**config.mk**
```make
export PLATFORM = ihp-sg13g2
export DESIGN_NAME = fetch_sequencer
export DESIGN_NICKNAME = d
export VERILOG_FILES = /design/src/rtl/fetch_sequencer.sv
export SDC_FILE = /design/constraint.sdc
export NUM_CORES = 1
export LEC_CHECK = 0
export BUFFER_PORTS_ARGS = -buffer_cell sg13g2_buf_4
export CAP_MARGIN = 10
export CORE_MARGIN = 35
export CORE_UTILIZATION = 54
export CTS_CLUSTER_DIAMETER = 200
export DETAILED_ROUTE_END_ITERATION = 12
export PLACE_DENSITY = 0.88
export SLEW_MARGIN = 10
export SYNTH_ARGS = -nofsm -noshare
export SYNTH_HDL_FRONTEND = slang
export SYNTH_SLANG_ARGS = --single-unit
export TNS_END_PERCENT = 100
```
**constraint.sdc**
```tcl
create_clock -name clk -period 1.9 [get_ports clk]
set_input_delay 0.19 -clock clk [delete_from_list [all_inputs] [get_ports clk]]
set_output_delay 0.19 -clock clk [all_outputs]
set_load 0.03 [all_outputs]
```
**src/rtl/fetch_sequencer.sv**
```systemverilog
// Instruction-fetch controller: owns the PC, drives the instruction ROM and fills the IF/ID register.
// Latency 1 cycle ROM->IF/ID; stall holds PC and IF/ID, redirect flushes IF/ID and beats stall.
module fetch_sequencer #(
  parameter logic [15:0] START_PC     = 16'd1,
  parameter logic [4:0]  HALT_OP      = 5'b11010,
  parameter int          DRAIN_CYCLES = 4
) (
  input  logic        clk,
  input  logic        rst_n,
  input  logic        start,
  input  logic        stall,
  input  logic        redirect_valid,
  input  logic [15:0] redirect_target,
  output logic [15:0] rom_pc,
  input  logic [8:0]  rom_instr,
  output logic [8:0]  if_instr,
  output logic [15:0] if_pc,
  output logic        if_valid,
  output logic        busy,
  output logic        done,
  output logic [15:0] fetch_count
);

  typedef enum logic [1:0] {S_IDLE, S_FETCH, S_DRAIN, S_HALTED} state_t;

  state_t      state_q, state_d;
  logic [15:0] pc_q, pc_d;
  logic [8:0]  if_instr_q, if_instr_d;
  logic [15:0] if_pc_q, if_pc_d;
  logic        if_valid_q, if_valid_d;
  logic [3:0]  cnt_q, cnt_d;
  logic [15:0] fetch_count_q, fetch_count_d;

  always_ff @(posedge clk or negedge rst_n) begin
    if (!rst_n) begin
      state_q       <= S_IDLE;
      pc_q          <= START_PC;
      if_instr_q    <= 9'h000;
      if_pc_q       <= 16'd0;
      if_valid_q    <= 1'b0;
      cnt_q         <= 4'd0;
      fetch_count_q <= 16'd0;
    end else begin
      state_q       <= state_d;
      pc_q          <= pc_d;
      if_instr_q    <= if_instr_d;
      if_pc_q       <= if_pc_d;
      if_valid_q    <= if_valid_d;
      cnt_q         <= cnt_d;
      fetch_count_q <= fetch_count_d;
    end
  end

  always_comb begin
    state_d       = state_q;
    pc_d          = pc_q;
    if_instr_d    = if_instr_q;
    if_pc_d       = if_pc_q;
    if_valid_d    = if_valid_q;
    cnt_d         = cnt_q;
    fetch_count_d = fetch_count_q;
    case (state_q)
      S_IDLE, S_HALTED: begin
        if_valid_d = 1'b0;
        if (start) begin
          state_d       = S_FETCH;
          pc_d          = START_PC;
          fetch_count_d = 16'd0;
        end
      end
      S_FETCH: begin
        if (redirect_valid) begin
          pc_d       = redirect_target;
          if_valid_d = 1'b0;
        end else if (!stall) begin
          if_instr_d    = rom_instr;
          if_pc_d       = pc_q;
          if_valid_d    = 1'b1;
          fetch_count_d = fetch_count_q + 16'd1;
          // The halt word is kept in IF/ID; PC parks on it while the pipe drains.
          if (rom_instr[8:4] == HALT_OP) begin
            state_d = S_DRAIN;
            cnt_d   = 4'(DRAIN_CYCLES);
          end else begin
            pc_d = pc_q + 16'd1;
          end
        end
      end
      S_DRAIN: begin
        if (redirect_valid) begin
          state_d    = S_FETCH;
          pc_d       = redirect_target;
          if_valid_d = 1'b0;
        end else if (!stall) begin
          if_valid_d = 1'b0;
          if (cnt_q <= 4'd1) begin
            state_d = S_HALTED;
            cnt_d   = 4'd0;
          end else begin
            cnt_d = cnt_q - 4'd1;
          end
        end
      end
      default: state_d = S_IDLE;
    endcase
  end

  always_comb begin
    busy        = (state_q == S_FETCH) || (state_q == S_DRAIN);
    done        = (state_q == S_HALTED);
    rom_pc      = pc_q;
    if_instr    = if_instr_q;
    if_pc       = if_pc_q;
    if_valid    = if_valid_q;
    fetch_count = fetch_count_q;
  end

endmodule

```
==> results.ini, run 1 <==
[timing]
max_freq_mhz=633
fin_tns_setup_ps=0
drv_fanout=1
worst_pin_slew_ps=390
whs_ps=27.4
period_share=0.832
slew_headroom=0.845
setup_ws_ps=319
setup_viol=0
finalMaxSlewViolations=0
fin_crit_ps=1580
finalHoldViolCount=0
finClkSkew_ps=3.30
grt_setup_unrepaired=false

[worst_setup_path]
cp_data_arrival_time_ps=1780
crit_family=buffers and inverters
worstPathRequired_ps=2100
endpoint_kind=register
criticalPathCategory=register to register
cp-start-kind=register
ff2ff_path_depth=8
crit_chain=buf_1 -> buf_1 -> nor2b_1 -> nand4_1 -> nand4_1 -> buf_1 -> o21ai_1 -> o21ai_1
critPathBufInv=3
path_depth=8
crit_path_max_incr_delay_ps=330
crit_fanout=8
crit_path_frequent_cell=buf_1
critPathSlowestCell=nand4_1

[synth]
synthTopCellsByArea=dfrbpq_1 (52%), o21ai_1 (7.2%), mux2_1 (5.7%), nor2_1 (4.9%), a22oi_1 (3.4%)
yosys_register_bits=64
syn_inst=349
netlist_area_mm2=0.00603
syn_avg_cell_area_um2=17.3
synth_nets=379
synth.yosys.seq_area_share=0.520
synth_top_area_frac=0.520
ys_types=32
ys.flop_type=dfrbpq_1
yosysWarnings=1
ys_top_cells_by_count=dfrbpq_1 (64), o21ai_1 (48), nor2_1 (41)
synth_top_cell_by_area=dfrbpq_1
yosysMostFrequentCell=dfrbpq_1

[pwr]
finalPower_mw=5.13
switching_power_mw=1.49
p_per_area_mw_per_mm2=669
ir_drop_uv=5650
p_seq_frac=0.512
switching_share=0.291
intPower_mw=3.64
clkPwrFrac=0.195
p_leak_nw=251
pwr-share-comb=0.293

[grt]
overflow=0
track_usage=0.0619
grt_pass1_vias=3031
grt_max_degree=17
grt_pass1_wl_mm=21.5
antenna_found_initial=0

[floorplan]
tapCellCount=0
chipWidth_um=176
pin_count=90
row_count=27
die_h_um=176
initial_utilization=0.559
die_area_mm2=0.0309
core_mm2=0.0108

[finish]
fin_nets=500
post-route-util=0.712
drive_gt1_frac=0.246
instances_no_fill=468
fin_area_mm2=0.00767
diodes=0
fill_cells=500
area.growth.synth_to_final_pct=27.3

[placement]
place_area_mm2=0.00728
gp_routability_congestion=0.535
place_inst=451
place_ws_ps=433
dpl.hpwl_mm=11.6
io_buffers=89

[clocking]
cts_made_buffers=17
clk_pin_slew_ps=30
ctsHoldBuffers=0
clock_path_buffers=2
cts_tree=built
cts_resized=0
cts.sinks=64
htree_levels=4
clock_latency_ps=330
clockRootBuffer=buf_4
postCtsSetupBuffers=0

[routing]
vias=2984
wl_per_cell_um=30.8
avgViaCountPerCell=6.38
drc=0
ant_nets=0
drtPass1Iterations=4
drt_wl_total_mm=14.4
drtIter0Drc=163

[flow_run]
maxCapViolCount=0

[min_path]
hold_path.class=input pin to register
min_path_cells=2

[outcome]
violations=max-fanout violations
status=complete, but fails checks

cells in the final DEF (no fill, tap or decap), drive strengths merged:
| master | n |
|---|---|
| a21o | 2 |
| nand3b | 3 |
| nor2b | 7 |
| nor2 | 42 |
| xnor2 | 9 |
| xor2 | 5 |
| and4 | 2 |
| inv | 18 |
| o21ai | 48 |
| nand2b | 5 |
| a22oi | 19 |
| nand4 | 8 |
| dfrbpq | 64 |
| nand2 | 24 |
| nand3 | 9 |
| and2 | 11 |
| a21oi | 14 |
| nor3 | 10 |
| buf | 136 |
| and3 | 1 |
| nor4 | 6 |
| or2 | 5 |
| mux2 | 19 |
| or4 | 1 |
path summary, 6_finish.rpt:
check / from / endpoint / slack, ps
hold reg to reg: if_pc[4] / if_pc[4] / 290
hold / removal: redirect_valid / if_valid / 30
setup / recovery: state_q[0] / rom_pc[7] / 320
setup reg to reg: state_q[0] / rom_pc[7] / 320
min in group asynchronous: rst_n / if_pc[14] / 70
max in group asynchronous: rst_n / fetch_count[1] / 1350
registers in the layout, summed over array words and instances, names as in the netlist:
name         count
fetch_count     16
state_q          2
rom_pc          16
if_valid         1
if_pc           16
cnt_q            4
if_instr         9
cells by family (layout without fill, tap and decap cells):
logic type,Yosys count,count (layout),synth area share
XOR/XNOR,14,14,0.0337
buffers and inverters,35,154,0.0593
flip-flops,64,64,0.520
AND/OR/NAND/NOR,134,134,0.198
AO/OA/AOI/OAI,83,83,0.132
multiplexers,19,19,0.0572
layer usage:
| metal | vias up | global-route usage | routed length [µm] |
|---|---|---|---|
| Metal3 | 81 | 0.0914 | 5980 |
| Metal5 | - | 0 | 0 |
| Metal1 | 1509 | - | - |
| Metal2 | 1394 | 0.164 | 8120 |
| Metal4 | 0 | 0 | 316 |
area by class of cell:
| class | count | area [µm²] | share of cell area |
|---|---|---|---|
| clock buffers | 17 | 392 | 0.0511 |
| inverters | 18 | 98.0 | 0.0128 |
| multi-input cells | 250 | 2530 | 0.330 |
| flip-flops and latches | 64 | 3140 | 0.409 |
| repair buffers | 119 | 1520 | 0.197 |
power groups by stage:
stage	Clock [mW]	Combinational, mW	Sequential, mW
4_1_cts	1.01	1.52	2.63
6_report	1.00	1.50	2.63
3_5_place_dp	0	1.51	2.65
3_3_place_gp	0	1.48	2.63
5_1_grt	1.07	1.61	2.67
2_1_floorplan	0	0.541	2.90
(Power assumes the default switching activity.)
==> run 2: changes to the inputs <==
Clock period 1.9 ns to 1.6 ns, I/O delays scaled along.
==> run 2 against run 1 <==
Net effect: the flow still finishes with violations (max-fanout violations); clock skew about the same; cell count increased by 0.43%; sequential power increased by 19%.
==> results.ini, run 2 (synthesized netlist as in run 1, its figures left out) <==
[floorplan]
die_h_um=176
core_mm2=0.0108
die_area_mm2=0.0309
tapCellCount=0
chipWidth_um=176
pin_count=90
initial_utilization=0.559
row_count=27

[finish]
fin_nets=502
drive_gt1_frac=0.245
final_common_cell=buf_4
diodes=0
final_cell_mix=buf_4 (90), dfrbpq_1 (64), o21ai_1 (48)
fin_area_mm2=0.00770
area.growth.synth_to_final_pct=27.7

[timing]
finClkSkew_ps=3.38
finalMaxSlewViolations=0
grt_setup_unrepaired=false
worst_pin_slew_ps=479
fin_tns_setup_ps=0
fin_crit_ps=1420
setup_viol=0
slew_headroom=0.809
drv_fanout=1
period_share=0.890
finalHoldViolCount=0
max_freq_mhz=702

[pwr]
pwr-share-comb=0.291
clkPwrFrac=0.193
p_seq_frac=0.516
switching_power_mw=1.74
intPower_mw=4.32
p_per_area_mw_per_mm2=788
ir_drop_uv=11200
p_leak_nw=254
switching_share=0.288

[clocking]
clock_path_buffers=2
clock_latency_ps=330
htree_levels=4
cts_tree=built
cts_made_buffers=17
clockRootBuffer=buf_4
cts.sinks=64
clk_pin_slew_ps=30

[routing]
drtIter0Drc=133
drt_wl_total_mm=14.1
vias=2975
drc=0
avgViaCountPerCell=6.33
wl_per_cell_um=30.1
ant_nets=0
drtPass1Iterations=4

[worst_setup_path]
r2r-end=rom_pc[8]
ff2ff_path_depth=5
crit_path_end=rom_pc[8]
endpoint_kind=register
cp-start-kind=register
cp_data_arrival_time_ps=1620
criticalPathCategory=register to register
r2r_start=state_q[0]
crit_fanout=8
r2r_slack_ps=180
critical_path.startpoint=state_q[0]
worstPathRequired_ps=1790

[min_path]
hold_path.class=input pin to async pin

[flow_run]
maxCapViolCount=0

[grt]
grt_pass1_wl_mm=21.4
overflow=0
antenna_found_initial=0
grt_max_degree=17
track_usage=0.0620
grt_pass1_vias=2943

[outcome]
status=complete, but fails checks
violations=max-fanout violations

[placement]
dpl.hpwl_mm=11.5
io_buffers=89
gp_routability_congestion=0.542
place_area_mm2=0.00729

[run 2: changes by cell type in the layout (fill, tap and decap cells not counted), sizes merged]
cell | before | now
buf | 136 | 137
dlygate4sd3 | 0 | 1
[run 2: area by class of cell]
cell class | instances | area [µm²]
Multi-Input combinational cell | 250 | 2530
Clock buffer | 17 | 392
Sequential cell | 64 | 3140
Inverter | 18 | 98.0
Timing Repair Buffer | 121 | 1540
Fill cell | 485 | 3080
[run 2: how the worst min path moves through the flow]
stage	start	end	slack, ps	cells past startpoint
final	rst_n	if_pc[3]	30	1
after floorplan	redirect_valid	if_valid	220	1
after global routing	rst_n	if_pc[3]	6	1
after CTS	rom_instr[3]	if_instr[3]	10	2
after detailed placement	if_pc[3]	if_pc[3]	280	2
after global placement	if_pc[3]	if_pc[3]	280	2
[run 2: timing repair]
action / in CTS / in global routing
setup buffers: 0 / 0
resized for setup: 0 / 0
hold buffers: 1 / 0
endpoints found under the hold margin: 1 / 0
[run 2: critical path: stages (launching register included)]
cell	delay, ps
dfrbpq_1	240
nand2b_2	140
o21ai_1	420
buf_1	260
a22oi_1	120
o21ai_1	110
[run 2: metal layers]
metal / track usage / wire length, µm / vias to the layer above
Metal1: - / - / 1513
Metal2: 0.166 / 7860 / 1371
Metal3: 0.0904 / 5920 / 91
Metal4: 0 / 363 / 0
Metal5: 0 / 0 / -
[run 2: stage by stage]
step                std cells  hold slack [ps]  power [mW]  worst slack (ps)  utilization
finish                    470             28.4        6.07               176        0.714
global route              470             6.04        6.35              74.1        0.714
CTS                       470             14.7        6.13               224        0.714
detailed placement        452              281        4.94               224        0.676
global placement          452              277        4.88               285        0.676
floorplan                 349              219        4.09               441            -
[run 2: power groups by stage]
| stage | sequential, mW | combinational, mW | clock [mW] |
|---|---|---|---|
| 5_1_grt | 3.18 | 1.92 | 1.25 |
| 4_1_cts | 3.13 | 1.80 | 1.19 |
| 2_1_floorplan | 3.45 | 0.643 | 0 |
| 6_report | 3.13 | 1.77 | 1.17 |
| 3_5_place_dp | 3.15 | 1.80 | 0 |
| 3_3_place_gp | 3.13 | 1.75 | 0 |
==> run 3: changes to the inputs <==
Settings changed: ABC_AREA set to 1, CORE_UTILIZATION 54 to 30, PLACE_DENSITY 0.88 to 0.56.
==> run 3 against run 2 <==
Net effect: the flow still finishes with violations (max-fanout violations); synthesized cell count is 0.57% higher; worst hold slack improved by 3.3 ps; synthesized area decreased by 6.9%; fmax down 2.0%; register-to-register slack got worse by 30 ps; utilization down 30 points; clock power about the same; global-route usage down 1.7 points; clock skew grew 2.5 ps; critical path depth is 9 higher.
==> results.ini, run 3 <==
[outcome]
status=complete, but fails checks
violations=max-fanout violations

[timing]
finalHoldViolCount=0
grt_setup_unrepaired=true
max_freq_mhz=688
setup_viol=0
slew_headroom=0.876
setup_ws_ps=148
finalMaxSlewViolations=0
fin_crit_ps=1450
worst_pin_slew_ps=312
drv_fanout=1
finClkSkew_ps=5.86
whs_ps=31.7
fin_tns_setup_ps=0
period_share=0.908

[grt]
grt_max_degree=17
track_usage=0.0447
antenna_found_initial=0
overflow=0
grt_pass1_wl_mm=21.0
grt_pass1_vias=3036

[finish]
drive_gt1_frac=0.256
fin_nets=516
area.growth.synth_to_final_pct=33.8
instances_no_fill=484
final_common_cell=buf_4
diodes=0
final_cell_mix=buf_4 (90), dfrbpq_1 (64), inv_1 (51)

[worst_setup_path]
crit_chain=inv_1 -> nor2_2 -> inv_1 -> nor2_2 -> nor2_2 -> inv_4 -> nand2_1 -> nor2_2 -> nand2_1 -> inv_1 -> nand4_1 -> nor2_1 -> nor2_1 -> nor3_1
endpoint_kind=register
critPathSlowestCell=dfrbpq_1
crit_family=simple AND/OR/NAND/NOR gates
cp-start-kind=register
path_depth=14
cp_data_arrival_time_ps=1650
crit_path_max_incr_delay_ps=210
crit_path_frequent_cell=nor2_2
worstPathRequired_ps=1800
criticalPathCategory=register to register
critPathBufInv=4
crit_fanout=4
ff2ff_path_depth=14

[routing]
drtPass1Iterations=4
drtIter0Drc=129
avgViaCountPerCell=5.76
drc=0
ant_nets=0
vias=2787
drt_wl_total_mm=14.1
wl_per_cell_um=29.1

[synth]
yosysMostFrequentCell=dfrbpq_1
ys_types=27
syn_avg_cell_area_um2=16.0
ys_top_cells_by_count=dfrbpq_1 (64), inv_1 (51), nor2_1 (51)
yosysWarnings=1
synth_nets=381
synthTopCellsByArea=dfrbpq_1 (56%), nor2_1 (6.6%), a21oi_1 (6.1%), inv_1 (4.9%), nand2_1 (3.7%)
syn_inst=351
yosys_register_bits=64
synth.yosys.seq_area_share=0.559
ys.flop_type=dfrbpq_1
synth_top_area_frac=0.559
netlist_area_mm2=0.00561
synth_top_cell_by_area=dfrbpq_1

[placement]
place_inst=462
dpl.hpwl_mm=11.5
gp_routability_congestion=0.549
io_buffers=89
place_ws_ps=88.3

[min_path]
min_path_cells=2
hold_path.class=input pin to register

[pwr]
p_leak_nw=705
pwr-share-comb=0.359
switching_share=0.315
p_per_area_mw_per_mm2=923
ir_drop_uv=5660
finalPower_mw=6.93
switching_power_mw=2.18
p_seq_frac=0.468
clkPwrFrac=0.173
intPower_mw=4.75

[flow_run]
maxCapViolCount=0

[floorplan]
initial_utilization=0.311
row_count=35
tapCellCount=0
die_area_mm2=0.0428
core_mm2=0.0180
die_h_um=207
chipWidth_um=207
pin_count=90

[clocking]
clockRootBuffer=buf_4
clk_pin_slew_ps=30
htree_levels=4
cts_tree=built
cts.sinks=64
clock_latency_ps=330
cts_made_buffers=17
clock_path_buffers=2

run 3: cell type report:
type	count	area, µm²
fill	1125	10500
inverter	53	299
multi-input combinational	223	2090
sequential	64	3140
timing repair buffer	127	1590
clock buffer	17	392
run 3: worst register-to-register path, stage delays in order, from the launching register on:
cell	delay, ps
dfrbpq_1	210
inv_1	50
nor2_2	90
inv_1	80
nor2_2	90
nor2_2	70
inv_4	30
nand2_1	70
nor2_2	80
nand2_1	60
inv_1	70
nand4_1	190
nor2_1	130
nor2_1	50
nor3_1	70
run 3: final timing paths:
| kind | slack (ps) | end | from |
|---|---|---|---|
| min in group asynchronous | 40 | rom_pc[9] | rst_n |
| worst max-delay path | 150 | fetch_count[11] | state_q[0] |
| max in group asynchronous | 1060 | fetch_count[8] | rst_n |
| worst min register to register | 280 | cnt_q[3] | cnt_q[3] |
| worst min-delay path | 30 | if_instr[1] | rom_instr[1] |
| worst max register to register | 150 | fetch_count[11] | state_q[0] |
run 3: logic make-up after synthesis:
kind of cell              synth area share
and+or+nand+nor                      0.213
AOI/OAI and AO/OA                    0.123
DFF                                  0.559
buffers and inverters               0.0708
muxes                               0.0291
xor gates and xnor gates           0.00517
run 3: what timing repair did:
item,in CTS,in global routing
gates resized for setup,0,2
hold buffers,0,2
setup buffers,0,3
endpoints found under the hold margin,0,2
endpoints found under the setup margin,0,6
run 3: power by group through the flow:
stage	clock network (mW)	registers, mW	logic (mW)
5_1_grt	1.29	3.29	2.75
4_1_cts	1.23	3.25	2.56
3_5_place_dp	0	3.27	2.54
6_report	1.20	3.24	2.49
3_3_place_gp	0	3.26	2.54
2_1_floorplan	0	3.69	0.923
run 3: through the flow:
step | instance area, µm² | utilization
floorplan | 5610 | -
global placement | 7050 | 0.391
detailed placement | 7050 | 0.391
CTS | 7450 | 0.413
global route | 7510 | 0.416
finish | 7510 | 0.416
run 3: layer usage:
layer   routed length [µm]  track usage
Metal4                  85            0
Metal2                7510        0.109
Metal3                6480       0.0733
Metal5                   0            0
